<file path="src/rtl/pid_gain_tuner.sv">
// Runtime PID gain registers with button-driven fine/coarse tuning.
// Holding an adjust button auto-repeats; editing freezes while locked.
module pid_gain_tuner #(
  parameter int GAIN_WIDTH   = 16,
  parameter int STEP_FINE    = 10,
  parameter int STEP_COARSE  = 100,
  parameter int KP_INIT      = 0,
  parameter int KI_INIT      = 0,
  parameter int KD_INIT      = 0,
  parameter int REPEAT_DELAY = 62500000,
  parameter int REPEAT_RATE  = 12500000
) (
  input  logic                  clk,
  input  logic                  reset,
  input  logic                  btn_inc_fine,
  input  logic                  btn_inc_coarse,
  input  logic                  btn_dec_fine,
  input  logic                  btn_dec_coarse,
  input  logic                  btn_sel,
  input  logic                  lock,
  output logic [GAIN_WIDTH-1:0] k_p,
  output logic [GAIN_WIDTH-1:0] k_i,
  output logic [GAIN_WIDTH-1:0] k_d,
  output logic [1:0]            sel,
  output logic                  gain_updated
);

  localparam int GW = GAIN_WIDTH;
  localparam logic [31:0] DLY = 32'(REPEAT_DELAY - 1);
  localparam logic [31:0] RATE = 32'(REPEAT_RATE - 1);
  localparam logic [GW:0] FINE_W = (GW+1)'(STEP_FINE);
  localparam logic [GW:0] COARSE_W = (GW+1)'(STEP_COARSE);

  typedef enum logic [1:0] {
    IDLE,
    HOLD_WAIT,
    REPEAT
  } state_t;

  state_t      state, state_nxt;
  logic [4:0]  btn, btn_q, rise;
  logic [31:0] cnt, cnt_nxt;
  logic [1:0]  act, act_nxt;
  logic [1:0]  step_idx;
  logic        step_en, sel_adv;
  logic [GW-1:0] cur, nv;
  logic [GW:0] wide, mag;

  // Bit order doubles as step index: bit0 = coarse, bit1 = decrement.
  assign btn = {btn_sel, btn_dec_coarse, btn_dec_fine,
                btn_inc_coarse, btn_inc_fine};
  assign rise = btn & ~btn_q;

  always_comb begin
    state_nxt = state;
    cnt_nxt   = cnt;
    act_nxt   = act;
    step_en   = 1'b0;
    sel_adv   = 1'b0;
    step_idx  = act;
    unique case (state)
      IDLE: begin
        if (!lock) begin
          if (|rise[3:0]) begin
            if (rise[0])      step_idx = 2'd0;
            else if (rise[1]) step_idx = 2'd1;
            else if (rise[2]) step_idx = 2'd2;
            else              step_idx = 2'd3;
            step_en   = 1'b1;
            act_nxt   = step_idx;
            cnt_nxt   = DLY;
            state_nxt = HOLD_WAIT;
          end else if (rise[4]) begin
            sel_adv = 1'b1;
          end
        end
      end
      HOLD_WAIT, REPEAT: begin
        if (lock || !btn[act]) begin
          state_nxt = IDLE;
        end else if (cnt == 32'd0) begin
          step_en   = 1'b1;
          cnt_nxt   = RATE;
          state_nxt = REPEAT;
        end else begin
          cnt_nxt = cnt - 32'd1;
        end
      end
      default: state_nxt = IDLE;
    endcase
  end

  always_comb begin
    unique case (sel)
      2'd1:    cur = k_i;
      2'd2:    cur = k_d;
      default: cur = k_p;
    endcase
    mag = step_idx[0] ? COARSE_W : FINE_W;
    if (step_idx[1]) begin
      wide = {1'b0, cur} - mag;
      nv   = wide[GW] ? '0 : wide[GW-1:0];
    end else begin
      wide = {1'b0, cur} + mag;
      nv   = wide[GW] ? '1 : wide[GW-1:0];
    end
  end

  always_ff @(posedge clk) begin
    if (reset) begin
      k_p          <= GW'(KP_INIT);
      k_i          <= GW'(KI_INIT);
      k_d          <= GW'(KD_INIT);
      sel          <= 2'd0;
      gain_updated <= 1'b0;
      state        <= IDLE;
      cnt          <= 32'd0;
      act          <= 2'd0;
      btn_q        <= 5'd0;
    end else begin
      btn_q        <= btn;
      state        <= state_nxt;
      cnt          <= cnt_nxt;
      act          <= act_nxt;
      gain_updated <= step_en && (nv != cur);
      if (step_en) begin
        unique case (sel)
          2'd1:    k_i <= nv;
          2'd2:    k_d <= nv;
          default: k_p <= nv;
        endcase
      end
      if (sel_adv) sel <= (sel == 2'd2) ? 2'd0 : sel + 2'd1;
    end
  end

endmodule

</file>
<file path="config.mk">
export PLATFORM = ihp-sg13g2
export DESIGN_NAME = pid_gain_tuner
export DESIGN_NICKNAME = d
export VERILOG_FILES = /design/src/rtl/pid_gain_tuner.sv
export SDC_FILE = /design/constraint.sdc
export NUM_CORES = 1
export LEC_CHECK = 0
export BUFFER_PORTS_ARGS = -buffer_cell sg13g2_buf_2
export CORE_UTILIZATION = 40
export CTS_BUF_LIST = sg13g2_buf_4 sg13g2_buf_8 sg13g2_buf_16
export CTS_CLUSTER_DIAMETER = 40
export DETAILED_ROUTE_END_ITERATION = 12
export GPL_TIMING_DRIVEN = 0
export PLACE_DENSITY = 0.55
export SLEW_MARGIN = 40
export SYNTH_ARGS = -nofsm -noshare
export SYNTH_HDL_FRONTEND = slang
export SYNTH_SLANG_ARGS = --single-unit
</file>
<file path="constraint.sdc">
create_clock -name clk -period 2.2 [get_ports clk]
set_input_delay 0.44 -clock clk [delete_from_list [all_inputs] [get_ports clk]]
set_output_delay 0.44 -clock clk [all_outputs]
set_load 0.05 [all_outputs]
</file>
==> results.txt, run 1 <==
The run finished, with violations left. The final reports fail on max-fanout violations, negative setup slack. The number of input and output port buffers inserted came out at 57. The worst-margin pin slew came out at 306 ps. The fraction of synthesized cell area taken by the top area cell type is 0.417. The detailed router put a total of 16.1 mm of wire on Metal2.

VDD sags by at most 0.0130 V. The final hold violation count is 0. The worst-case setup margin in the final layout came out at -45.5 ps. The number of distinct library cells after synthesis is 39. The post-route clock skew is around 16 ps. The worst setup path is captured at a flip-flop. The total global routing track utilization came out at 0.0989. Of all nets on the critical path, the largest fanout is 8. The count of maximum capacitance violations came out at 0. For this run the aggregate overflow at the end of global routing stands at 0. The CTS H-tree depth is 4. The per-cell routed wire length came out at 29.4 µm. The hold buffer count at cts is 0. The max-fanout violation count came out at 1.

The cell type with the highest aggregate area in the netlist is sg13g2_dfrbpq_1. The number of standard cells after synthesis came out at 726. The number of buffers inserted during clock tree synthesis came out at 17. STA classifies the critical path startpoint as a flip-flop.

Summed over all cells, the static leakage comes to about 850 nW. The detailed router used layers up to and including Metal5. The min-delay analysis places its worst path in the category reg2reg. For this design, the slowest cell found on the critical path is sg13g2_dfrbpq_2.

The delay of the slowest cell on the worst path is 210 ps. The count of clock tree sinks came out at 92. In the final layout, the share of cells above drive strength 1 is 0.209. The count of inserted tapcells came out at 0. The floorplan core area is approximately 27000 µm². The share of total power dissipated in combinational logic is 0.191.

The initial antenna violation count is 0. The wire length of the first global-routing pass is about 44 mm. 59 I/O pins were placed. Dividing total power by cell area gives a power density of 348 nW/µm².

After detailed routing, the total wire length is 29.9 mm. The Metal3 layer wire length in the routed design came out at ~12 mm. The first-pass iteration count of the detailed router came out at 4.

The minimum clock period came out at around 2200 ps. The clock slew seen by the registers of the worst setup and hold paths is 30 ps. The clock insertion delay at the later pin of the skew report is roughly 310 ps. The switching component of the power came out at 0.00114 W.

The relative contribution of sequential cells to total power is 0.482. The total number of vias came out at ~6300. The DRC violation total after the first TritonRoute iteration is 432.

Entering global routing, the biggest net connects 17 pins. The starting density of the core is 0.406. Sorting the synthesized cells by area gives the leading types as sg13g2_dfrbpq_1 42%, sg13g2_a21oi_1 5.6%, sg13g2_nor2_1 5.5%.

STA puts the critical path data required time at 2380 ps. The wire length on Metal4 is about 2.2 mm. The final cell count without fillers is 1016.

Data arrives at the worst endpoint at 2430 ps. The final critical-path share of the clock period came out at 1.02. The area of the die came out at 39800 µm².

The number of buffers and inverters on the critical path is 9. The count of filler cells inserted in the layout is 1523. The final antenna-violating net count came out at 0. The number of flip-flops and latches in the synthesized netlist is 92. The relative slew slack is 0.878.

The final weighted congestion in routability-driven placement is 0.480. The die height is approximately 200 µm. The number of nets in the layout came out at ~1000. The clock network fraction of total power is 0.326. The critical path goes through buf_16 -> buf_16 -> mux2_1 -> mux2_1 -> buf_2 -> buf_8 -> or3_1 -> a221oi_1 -> buf_1 -> o21ai_1 -> buf_2 -> buf_8 -> buf_1 -> nor3_1 -> or2_1 -> a221oi_1 -> buf_2 -> a21oi_1. On the critical path the largest part of the delay comes from buffers and inverters.

The die extent in x came out at about 200 µm. The top flip-flop cell by instance count after synthesis is sg13g2_dfrbpq_1. The count of final max-slew check failures is 0.

The HPWL after detailed placement is 22.7 mm. The final routed DRC violation total came out at 0. The number of cells in the design after placement is 916. 0 antenna diodes ended up in the layout. After floorplanning, the core was divided into between 40 and 50 placement rows. The proportion of synthesized chip area in sequential cells is 0.417.

For this run, the number of Yosys warnings is 1. The largest buffer count on any clock path came out at 2. The cell sitting at the root of the clock tree is a sg13g2_buf_8. The completed layout was analyzed and its total power is 0.00499 W. By instance count, the cell type seen most on the critical path is sg13g2_buf_2.

Dividing the detail-routed via count by the number of cells gives 6.22. The via count of the first global-routing pass is 5911. Setup violations remaining at the end of the flow were counted as 5. The clock tree from TritonCTS is done. The layout-stage area growth over the synthesis result came out at 32.7%. Setup repair after global routing could not meet its margin everywhere.

Of the total power, the share spent switching nets is 0.229. The internal power contribution came out at a little under 0.004 W. The setup path with the least slack is of type reg2reg. The mean instance size in the synthesized netlist is 14.9 µm². The peak clock frequency supported by timing came out at 445 MHz. The cell area that synthesis handed to floorplanning was about 11000 µm².
==> sequential cells by signal (all words and copies together), names as in the netlist <==
register      cells
act               2
k_p              16
btn_q             5
k_d              16
state             2
gain_updated      1
sel               2
k_i              16
cnt              32
==> repair_timing <==
| action | CTS | global route |
|---|---|---|
| gates resized for setup | 47 | 76 |
| pin swaps | 26 | 69 |
| endpoints found under the hold margin | 0 | 0 |
| setup buffers | 35 | 48 |
| setup endpoints to repair | 49 | 50 |
==> cells by family (layout without fill, tap and decap cells) <==
family,Yosys count,count (layout),synth area share
and+or+nand+nor,335,335,0.285
DFF,92,92,0.417
other,1,92,0.000671
buffers and inverters,77,276,0.0629
AOI/OAI and AO/OA,168,168,0.152
muxes,30,30,0.0522
xor gates and xnor gates,23,23,0.0309
==> stage by stage <==
| stage | hold WS [ps] | cell area [µm²] | setup slack (ps) | util | TNS (ps) |
|---|---|---|---|---|---|
| floorplan | 251 | 11500 | 179 | - | 0 |
| global placement | 263 | 12000 | -259 | 0.451 | -3230 |
| detailed placement | 269 | 12300 | -686 | 0.462 | -27140 |
| CTS | 277 | 13500 | 1.32 | 0.509 | 0 |
| global route | 295 | 14300 | -180 | 0.539 | -4200 |
| finish | 277 | 14300 | -45.5 | 0.539 | -139 |
==> tightest hold or removal path: stages, from the launching register on <==
cell and delay (ps):
sg13g2_dfrbpq_1 180, sg13g2_nand3_1 40, sg13g2_a21oi_1 30
==> layer usage <==
layer,GRT usage,up-vias
Metal1,-,3103
Metal2,0.261,2938
Metal3,0.140,270
Metal4,0.00870,8
Metal5,0,-
==> cell usage after synthesis, types with 17 or more instances <==
cell type	instances
sg13g2_mux2_1	29
sg13g2_nand2_1	53
sg13g2_xnor2_1	19
sg13g2_buf_1	35
sg13g2_a21oi_1	67
sg13g2_nor3_1	39
sg13g2_inv_1	17
sg13g2_and2_1	28
sg13g2_nor2_1	82
sg13g2_o21ai_1	64
sg13g2_nand2b_1	22
sg13g2_a22oi_1	20
sg13g2_dfrbpq_1	92
sg13g2_nor2b_1	17
==> power by group through the flow <==
stage          clock [W]  combinational [W]  sequential (W)
4_1_cts          0.00167           0.000811         0.00240
5_1_grt          0.00173            0.00103         0.00241
2_1_floorplan          0           0.000488         0.00247
3_3_place_gp           0           0.000718         0.00242
6_report         0.00163           0.000955         0.00241
3_5_place_dp           0           0.000757         0.00242
==> placed cells by master (no fill, tap or decap), types with 5 or more instances in the layout <==
master,count
sg13g2_nand2_2,7
sg13g2_nand2b_1,22
sg13g2_a21oi_2,20
sg13g2_nor4_2,10
sg13g2_a21oi_1,48
sg13g2_or2_1,10
sg13g2_buf_16,20
sg13g2_or3_1,6
sg13g2_a21o_1,5
sg13g2_nor2_1,77
sg13g2_or4_1,5
sg13g2_buf_2,94
sg13g2_nor4_1,6
sg13g2_nand4_1,15
sg13g2_buf_8,19
sg13g2_xnor2_1,19
sg13g2_nand3b_1,7
sg13g2_buf_1,112
sg13g2_mux2_1,28
sg13g2_nand3_1,16
sg13g2_inv_1,21
sg13g2_a221oi_1,10
sg13g2_nor2b_1,16
sg13g2_nor2_2,5
sg13g2_nor3_2,16
sg13g2_buf_4,10
sg13g2_nand2_1,50
sg13g2_tiehi,92
sg13g2_nor3_1,26
sg13g2_a22oi_1,20
sg13g2_o21ai_1,64
sg13g2_and2_1,26
sg13g2_dfrbpq_1,91
==> cell type report <==
class,count,area (µm²),share of cell area
clock buffers,17,749,0.0522
multi-input cells,556,5890,0.410
repair buffers,180,1810,0.126
plain buffers,58,602,0.0420
inverters,17,92.5,0.00645
clock inverters,4,21.8,0.00152
tie cells,92,668,0.0465
flip-flops and latches,92,4510,0.314
==> worst paths after layout <==
kind	start	to	slack [ps]	cells after the start
setup / recovery	sel[1]	k_d[10]	-50	18
hold / removal	cnt[31]	cnt[31]	280	2
setup reg to reg	sel[1]	k_d[10]	-50	18
hold reg to reg	cnt[31]	cnt[31]	280	2
Power figures use the tool's default switching activity.
==> run 2, diff against run 1 <==
- CORE_MARGIN: default -> 25
==> run 2 against run 1 <==
Compared with the run above: the flow finishes with violations (max-fanout violations); sequential share of layout area is 0.59 points higher; first-iteration DRC count is 33% higher; global-route usage down 1.4 points; sequential power hardly changed; utilization down 0.99 points; wire length down 0.36%; register-to-register slack improved by 98 ps; critical endpoint is now gain_updated.
==> results.txt, run 2 (synthesis results as in run 1) <==
The total setup violations reported at the end of the flow was 0 (-5). The final antenna-violating net count came to 0 (unchanged). The count of filler cells inserted in the layout was 1558 (+2.3%). Counting flops per register, the top entry is cnt. The peak fanout along the critical path came out at 8 (unchanged). The DRC violation total after the first TritonRoute iteration is 575 (+33%). The area of the die is 46000 µm² (+16%). The worst slack at placement is -698 ps (-11.7 ps). The largest buffer count on any clock path is 2 (unchanged).

The data arrival time of the critical path is 2310 ps (-120 ps). The post-route clock skew is 4.08 ps (-12.1 ps). Leaving out fill and tap cells, the most frequent cell in the layout is sg13g2_buf_1.

The number of nets in the layout is 1014 (-0.78%). The die extent in x is 214 µm (+7.5%). The final critical-path share of the clock period came to 0.976 (-0.0446). The flow ran to the end, but the final reports show violations. The row count came to 43 (unchanged). The minimum clock period came out at 2150 ps (-98.0 ps). The half-perimeter wire length after detailed placement came to 22.9 mm (+1.2%). The count of clock tree sinks is 92 (unchanged). The final cell count without fillers is 1008 (-0.79%). The via count of the first global-routing pass came to 5900 (-0.19%). The total length of routed wires was 29.8 mm (-0.36%). The layout-stage area growth over the synthesis result is 30.2%.

The final reports fail on max-fanout violations. CTS placed an instance of sg13g2_buf_8 at the clock tree root. The count of maximum capacitance violations came out at 0 (unchanged). The hold buffer count at cts came to 0 (unchanged).

STA classifies the critical path endpoint as a flip-flop. The wire length of the first global-routing pass is 43.0 mm (-1.2%). The final routed DRC violation total came out at 0 (unchanged). The max-fanout violation count is 1 (unchanged). The final hold violation count was 0 (unchanged). The required time of the worst setup path was 2360 ps (-20 ps). The CTS H-tree depth came out at 4 (unchanged).

The number of primary I/O pins came out at 59 (unchanged). The final weighted congestion in routability-driven placement is 0.508 (+5.9%). The floorplan core area came out at 26600 µm² (unchanged). The worst-margin pin slew came out at 308 ps (+2.61 ps). The multi-input combinational cell area came out at 5750 µm² (-2.3%). The worst setup path is launched from a flip-flop. The die height came out at 214 µm (+7.5%).

The critical path in this run is classified as reg2reg. The min-delay analysis places its worst path in the category reg2reg. The worst-case setup margin in the final layout came out at 52.6 ps (+98.0 ps). The average vias per placed instance came to 6.23 (+0.22%). The sequential standard cell area came out at 4510 µm² (unchanged). The total inserted antenna cells is 0 (unchanged). The peak clock frequency supported by timing is 466 MHz (+4.6%). Setup repair after global routing could not meet its margin everywhere.

The number of buffers inserted during clock tree synthesis was 17 (unchanged). The first-pass iteration count of the detailed router is 5 (+1). The flip-flop count of the largest register after layout is 32 (unchanged). TritonCTS built the clock tree.

The number of input and output port buffers inserted came out at 57 (unchanged). The maximum number of pins on one net before global-route repair is 17 (unchanged). The library cells used most frequently in the layout, excluding fill and tap cells, are 102 x sg13g2_buf_1, 97 x sg13g2_buf_2, 92 x sg13g2_tiehi. The clock slew seen by the registers of the worst setup and hold paths was 30 ps (about the same). The clock insertion delay at the later pin of the skew report is 300 ps (about the same). The cell count of the worst hold path came to 2 (unchanged). The total number of vias is 6283 (-0.57%). The power density over the cells is 351 nW/µm² (+0.82%). The relative slew slack came out at 0.877 (-0.00104). The count of final max-slew check failures is 0 (unchanged).

The number of cells in the design after placement came out at 916 (unchanged). The share of final-layout standard cells stronger than drive strength 1 is 0.190 (-0.0182). The per-cell routed wire length was 29.6 µm (+0.43%).

The worst voltage drop across the vdd grid came out at 0.00689 V (-47%). The static leakage power is 860 nW (+1.2%). The length in cells of the worst reg-to-reg path is 16 (-2). The starting density of the core came to 0.406 (unchanged). The initial antenna violation count came out at 0 (unchanged).

The count of inserted tapcells is 0 (unchanged). The total global routing track utilization came out at 0.0850 (-0.0138). The overall overflow remaining after global route came to 0 (unchanged).
==> run 2: timing repair <==
action,CTS,global route
setup buffers,29,44
gates resized for setup,37,57
cloned,0,0
pin swaps,22,45
setup endpoints to repair,49,50
==> run 2: worst paths after layout <==
kind                                endpoint  slack (ps)    start
worst max-delay path            gain_updated          50   sel[0]
worst min-delay path                 cnt[31]         290  cnt[31]
worst max register to register  gain_updated          50   sel[0]
worst min register to register       cnt[31]         290  cnt[31]
==> run 2: through the flow <==
step                utilization  area, µm²  TNS [ps]  total power [W]  hold slack (ps)
floorplan                     -      11500         0          0.00296              251
global placement          0.451      12000     -4070          0.00315              263
detailed placement        0.462      12300    -26580          0.00319              273
CTS                       0.505      13400         0          0.00487              280
global route              0.529      14100      -429          0.00511              278
finish                    0.529      14100         0          0.00494              285
==> run 2: area by class of cell <==
class,instances,area share
tie,92,0.0474
clock buffer,17,0.0532
clock inverter,4,0.00155
timing repair buffer,172,0.120
multi-input combinational,556,0.408
inverter,17,0.00657
buffer,58,0.0425
sequential,92,0.320
==> run 2: worst max-delay path, cell delays in order, from the launching register on <==
cell	delay [ps]
sg13g2_dfrbpq_1	190
sg13g2_buf_8	100
sg13g2_buf_2	110
sg13g2_buf_8	100
sg13g2_mux2_2	220
sg13g2_buf_2	110
sg13g2_buf_4	100
sg13g2_o21ai_1	80
sg13g2_and4_1	240
sg13g2_o21ai_1	80
sg13g2_buf_2	100
sg13g2_buf_8	90
sg13g2_nand4_1	60
sg13g2_a21oi_2	100
sg13g2_buf_1	90
sg13g2_o21ai_1	90
sg13g2_nand3_1	130
==> run 2: power breakdown <==
group	internal (W)	switching [W]
logic	0.000357	0.000547
registers	0.00236	0.0000423
clock network	0.00109	0.000537
==> run 2: routing by layer <==
metal / routed length, µm / vias to the layer above / GRT usage
Metal5: 0 / - / 0
Metal4: 2290 / 0 / 0.0113
Metal3: 11600 / 268 / 0.119
Metal2: 15900 / 2920 / 0.222
Metal1: - / 3095 / -
==> run 3, diff against run 2 <==
- BUFFER_PORTS_ARGS: -buffer_cell sg13g2_buf_2 -> -buffer_cell sg13g2_buf_1
- CORE_MARGIN: 25 -> 20
==> run 3 against run 2 <==
Compared with the run above: the flow still finishes with violations (max-fanout violations); die area down 9.1%; via count down 4.6%; sequential power about the same; combinational power down 4.8%; hold slack worse by 4.5 ps; critical path depth down 1; first-iteration DRC count down 54%; critical endpoint unchanged; largest cell class unchanged.
==> results.txt, run 3 (synthesis results as in run 1) <==
The total setup violations reported at the end of the flow came out at 0 (unchanged). The peak fanout along the critical path is 8 (unchanged). The required time of the worst setup path came out at 2340 ps (-20 ps). The static leakage power was 826 nW (-4.0%). The setup total negative slack is 0 ps (unchanged).

The startpoint of the lowest-slack register-to-register path is sel[1]. The max-fanout violation count is 1 (unchanged). The Metal3 layer wire length in the routed design came out at 13.4 mm (+15%). The start point of the critical path is btn_inc_coarse.

The cell chosen for the clock root is sg13g2_buf_8. The Metal2 layer wirelength in the final routing came out at 12.9 mm (-19%). The wire length of the first global-routing pass came out at 41.8 mm (-2.7%). The clock slew seen by the registers of the worst setup and hold paths was 30 ps (about the same). The worst hold path belongs to the class reg2reg.

The starting density of the core was 0.415 (+0.00846). The initial antenna violation count came out at 0 (unchanged). The smallest hold slack is 281 ps (-4.49 ps). The via count of the first global-routing pass is 5990 (+1.5%). The CTS H-tree depth is 4 (unchanged).

The worst setup path is of the in2reg kind. Ranked by flip-flop count, first place goes to cnt. The flip-flop count of the largest register after layout came to 32 (unchanged). STA classifies the critical path endpoint as a flip-flop.

The final cell count without fillers is 995 (-1.3%). The power density over the cells is 353 nW/µm² (+0.81%). The die height came out at 204 µm (-4.7%). The length in cells of the worst reg-to-reg path is 18 (+2). The cell area after layout is 13800 µm² (-1.8%). The worst-margin pin slew is 283 ps (-25.5 ps).

The capture point of the critical path is gain_updated. The half-perimeter wire length after detailed placement came to 21.6 mm (-5.9%). The clock insertion delay at the later pin of the skew report came to 300 ps (about the same). The switching component of the power is 0.00110 W (-2.5%).

The number of primary I/O pins came out at 59 (unchanged). The count of clock tree sinks came out at 92 (unchanged). The minimum clock period came out at 2130 ps (-13.8 ps). From synthesis to final layout, the design area changed by 28.0%. The cell area reported after detailed placement came out at 12200 µm² (-0.84%). The combinational group share of total power came out at 0.176 (-0.007). The number of nets in the layout is 1001 (-1.3%). The run finished, with violations left. The total global routing track utilization is 0.0884 (+0.00333).

The number of input and output port buffers inserted was 57 (unchanged). The fraction of power spent switching nets came out at 0.224 (-0.00360). The final antenna-violating net count is 0 (unchanged). The count of inserted tapcells was 0 (unchanged). The total length of routed wires came out at 27.9 mm (-6.3%). The final reports fail on max-fanout violations. Leaving out fill and tap cells, the most frequent cell in the layout is sg13g2_buf_1.

The first-pass iteration count of the detailed router was 5 (unchanged). The final hold violation count is 0 (unchanged). The final critical-path share of the clock period is 0.970 (-0.00629).

The average vias per placed instance came out at 6.03 (-3.3%). The count of maximum capacitance violations is 0 (unchanged). The relative slew slack is 0.887 (+0.0102). The row count was 42 (-2.3%). The DRC violation total after the first TritonRoute iteration is 264 (-54%). The post-route clock skew is 3.68 ps (-0.399 ps). The maximum number of pins on one net before global-route repair came to 17 (unchanged). The final weighted congestion in routability-driven placement is 0.525 (+3.2%).

The area of the die came out at 41800 µm² (-9.1%). The number of cells in the design after placement came out at 916 (unchanged). The total number of vias is 5997 (-4.6%). The peak clock frequency supported by timing is 469 MHz (+0.65%). The worst voltage drop across the vdd grid came out at 0.00940 V (+37%).

The die extent in x came out at 204 µm (-4.7%). The worst setup path is launched from an input port. The worst-case setup margin in the final layout came out at 66.4 ps (+13.8 ps).

The per-cell routed wire length is 28.0 µm (-5.1%). The total inserted antenna cells was 0 (unchanged). The endpoint identified for the worst register-to-register timing path is k_d[6]. The uppermost signal routing layer after detailed routing is Metal5. The clock tree from TritonCTS is done.

The reg-to-reg setup timing slack came out at 80 ps (+30 ps). The internal power contribution came out at 0.00379 W (-0.49%). The number of buffers inserted during clock tree synthesis is 17 (unchanged). The floorplan core area came to 26100 µm² (-2.0%). The largest buffer count on any clock path came out at 2 (unchanged). The wire length on Metal4 was 1.59 mm (-31%). The worst slack at placement came out at -745 ps (-47.6 ps). The relative contribution of sequential cells to total power came out at 0.492 (+0.005). The count of final max-slew check failures came to 0 (unchanged).

In the layout the commonest cells are 152 x sg13g2_buf_1, 92 x sg13g2_tiehi, 91 x sg13g2_dfrbpq_1. The overall overflow remaining after global route is 0 (unchanged). The data arrival time of the critical path came out at 2280 ps (-30 ps). The final routed DRC violation total came out at 0 (unchanged). The share of final-layout standard cells stronger than drive strength 1 came out at 0.129 (-0.0618). The cell count of the worst hold path came out at 2 (unchanged).

The clock network fraction of total power is 0.332 (+0.002). Setup repair after global routing could not meet its margin everywhere.
run 3: final cells by class:
| class | instances | area, µm² |
|---|---|---|
| plain buffers | 58 | 602 |
| clock buffers | 17 | 749 |
| multi-input cells | 556 | 5740 |
| tie cells | 92 | 668 |
| fillers | 1557 | 12200 |
| repair buffers | 159 | 1450 |
| clock inverters | 4 | 21.8 |
| flip-flops and latches | 92 | 4510 |
| inverters | 17 | 92.5 |
run 3: worst max-delay path, stage by stage:
cell and delay, ps:
sg13g2_buf_1 90, sg13g2_nor2b_1 110, sg13g2_nor4_2 180, sg13g2_buf_2 130, sg13g2_o21ai_1 70, sg13g2_buf_1 140, sg13g2_and2_1 110, sg13g2_buf_2 90
sg13g2_buf_2 140, sg13g2_a22oi_1 90, sg13g2_buf_1 150, sg13g2_nand4_1 140, sg13g2_a22oi_1 120, sg13g2_a21o_1 130, sg13g2_nand3_1 140
run 3: how the worst min path moves through the flow:
stage,start,slack (ps),endpoint
6_report,cnt[31],280,cnt[31]
5_1_grt,btn_sel,290,btn_q[4]
4_1_cts,btn_sel,280,btn_q[4]
3_5_place_dp,cnt[31],280,cnt[31]
3_3_place_gp,cnt[31],270,cnt[31]
2_1_floorplan,cnt[31],250,cnt[31]
run 3: power by group through the flow:
| stage | Combinational [W] | Clock (W) | Sequential [W] |
|---|---|---|---|
| global placement | 0.000709 | 0 | 0.00242 |
| CTS | 0.000786 | 0.00165 | 0.00240 |
| floorplan | 0.000488 | 0 | 0.00247 |
| detailed placement | 0.000743 | 0 | 0.00242 |
| global route | 0.000935 | 0.00172 | 0.00241 |
| finish | 0.000861 | 0.00162 | 0.00240 |
run 3: per-layer routing:
layer	GRT usage	up-vias
Metal1	-	3058
Metal2	0.195	2736
Metal3	0.157	195
Metal4	0.00560	8
Metal5	0	-
run 3: timing repair:
item	in CTS	in global routing
gates resized for setup	33	54
gates cloned	0	0
pin swaps	20	34
endpoints found under the setup margin	49	49
hold buffers	0	0
setup buffers	28	34
run 3: per-stage QoR:
stage	power, W	util
4_1_cts	0.00484	0.511
3_5_place_dp	0.00317	0.468
5_1_grt	0.00507	0.531
6_report	0.00489	0.531
2_1_floorplan	0.00296	-
3_3_place_gp	0.00313	0.456
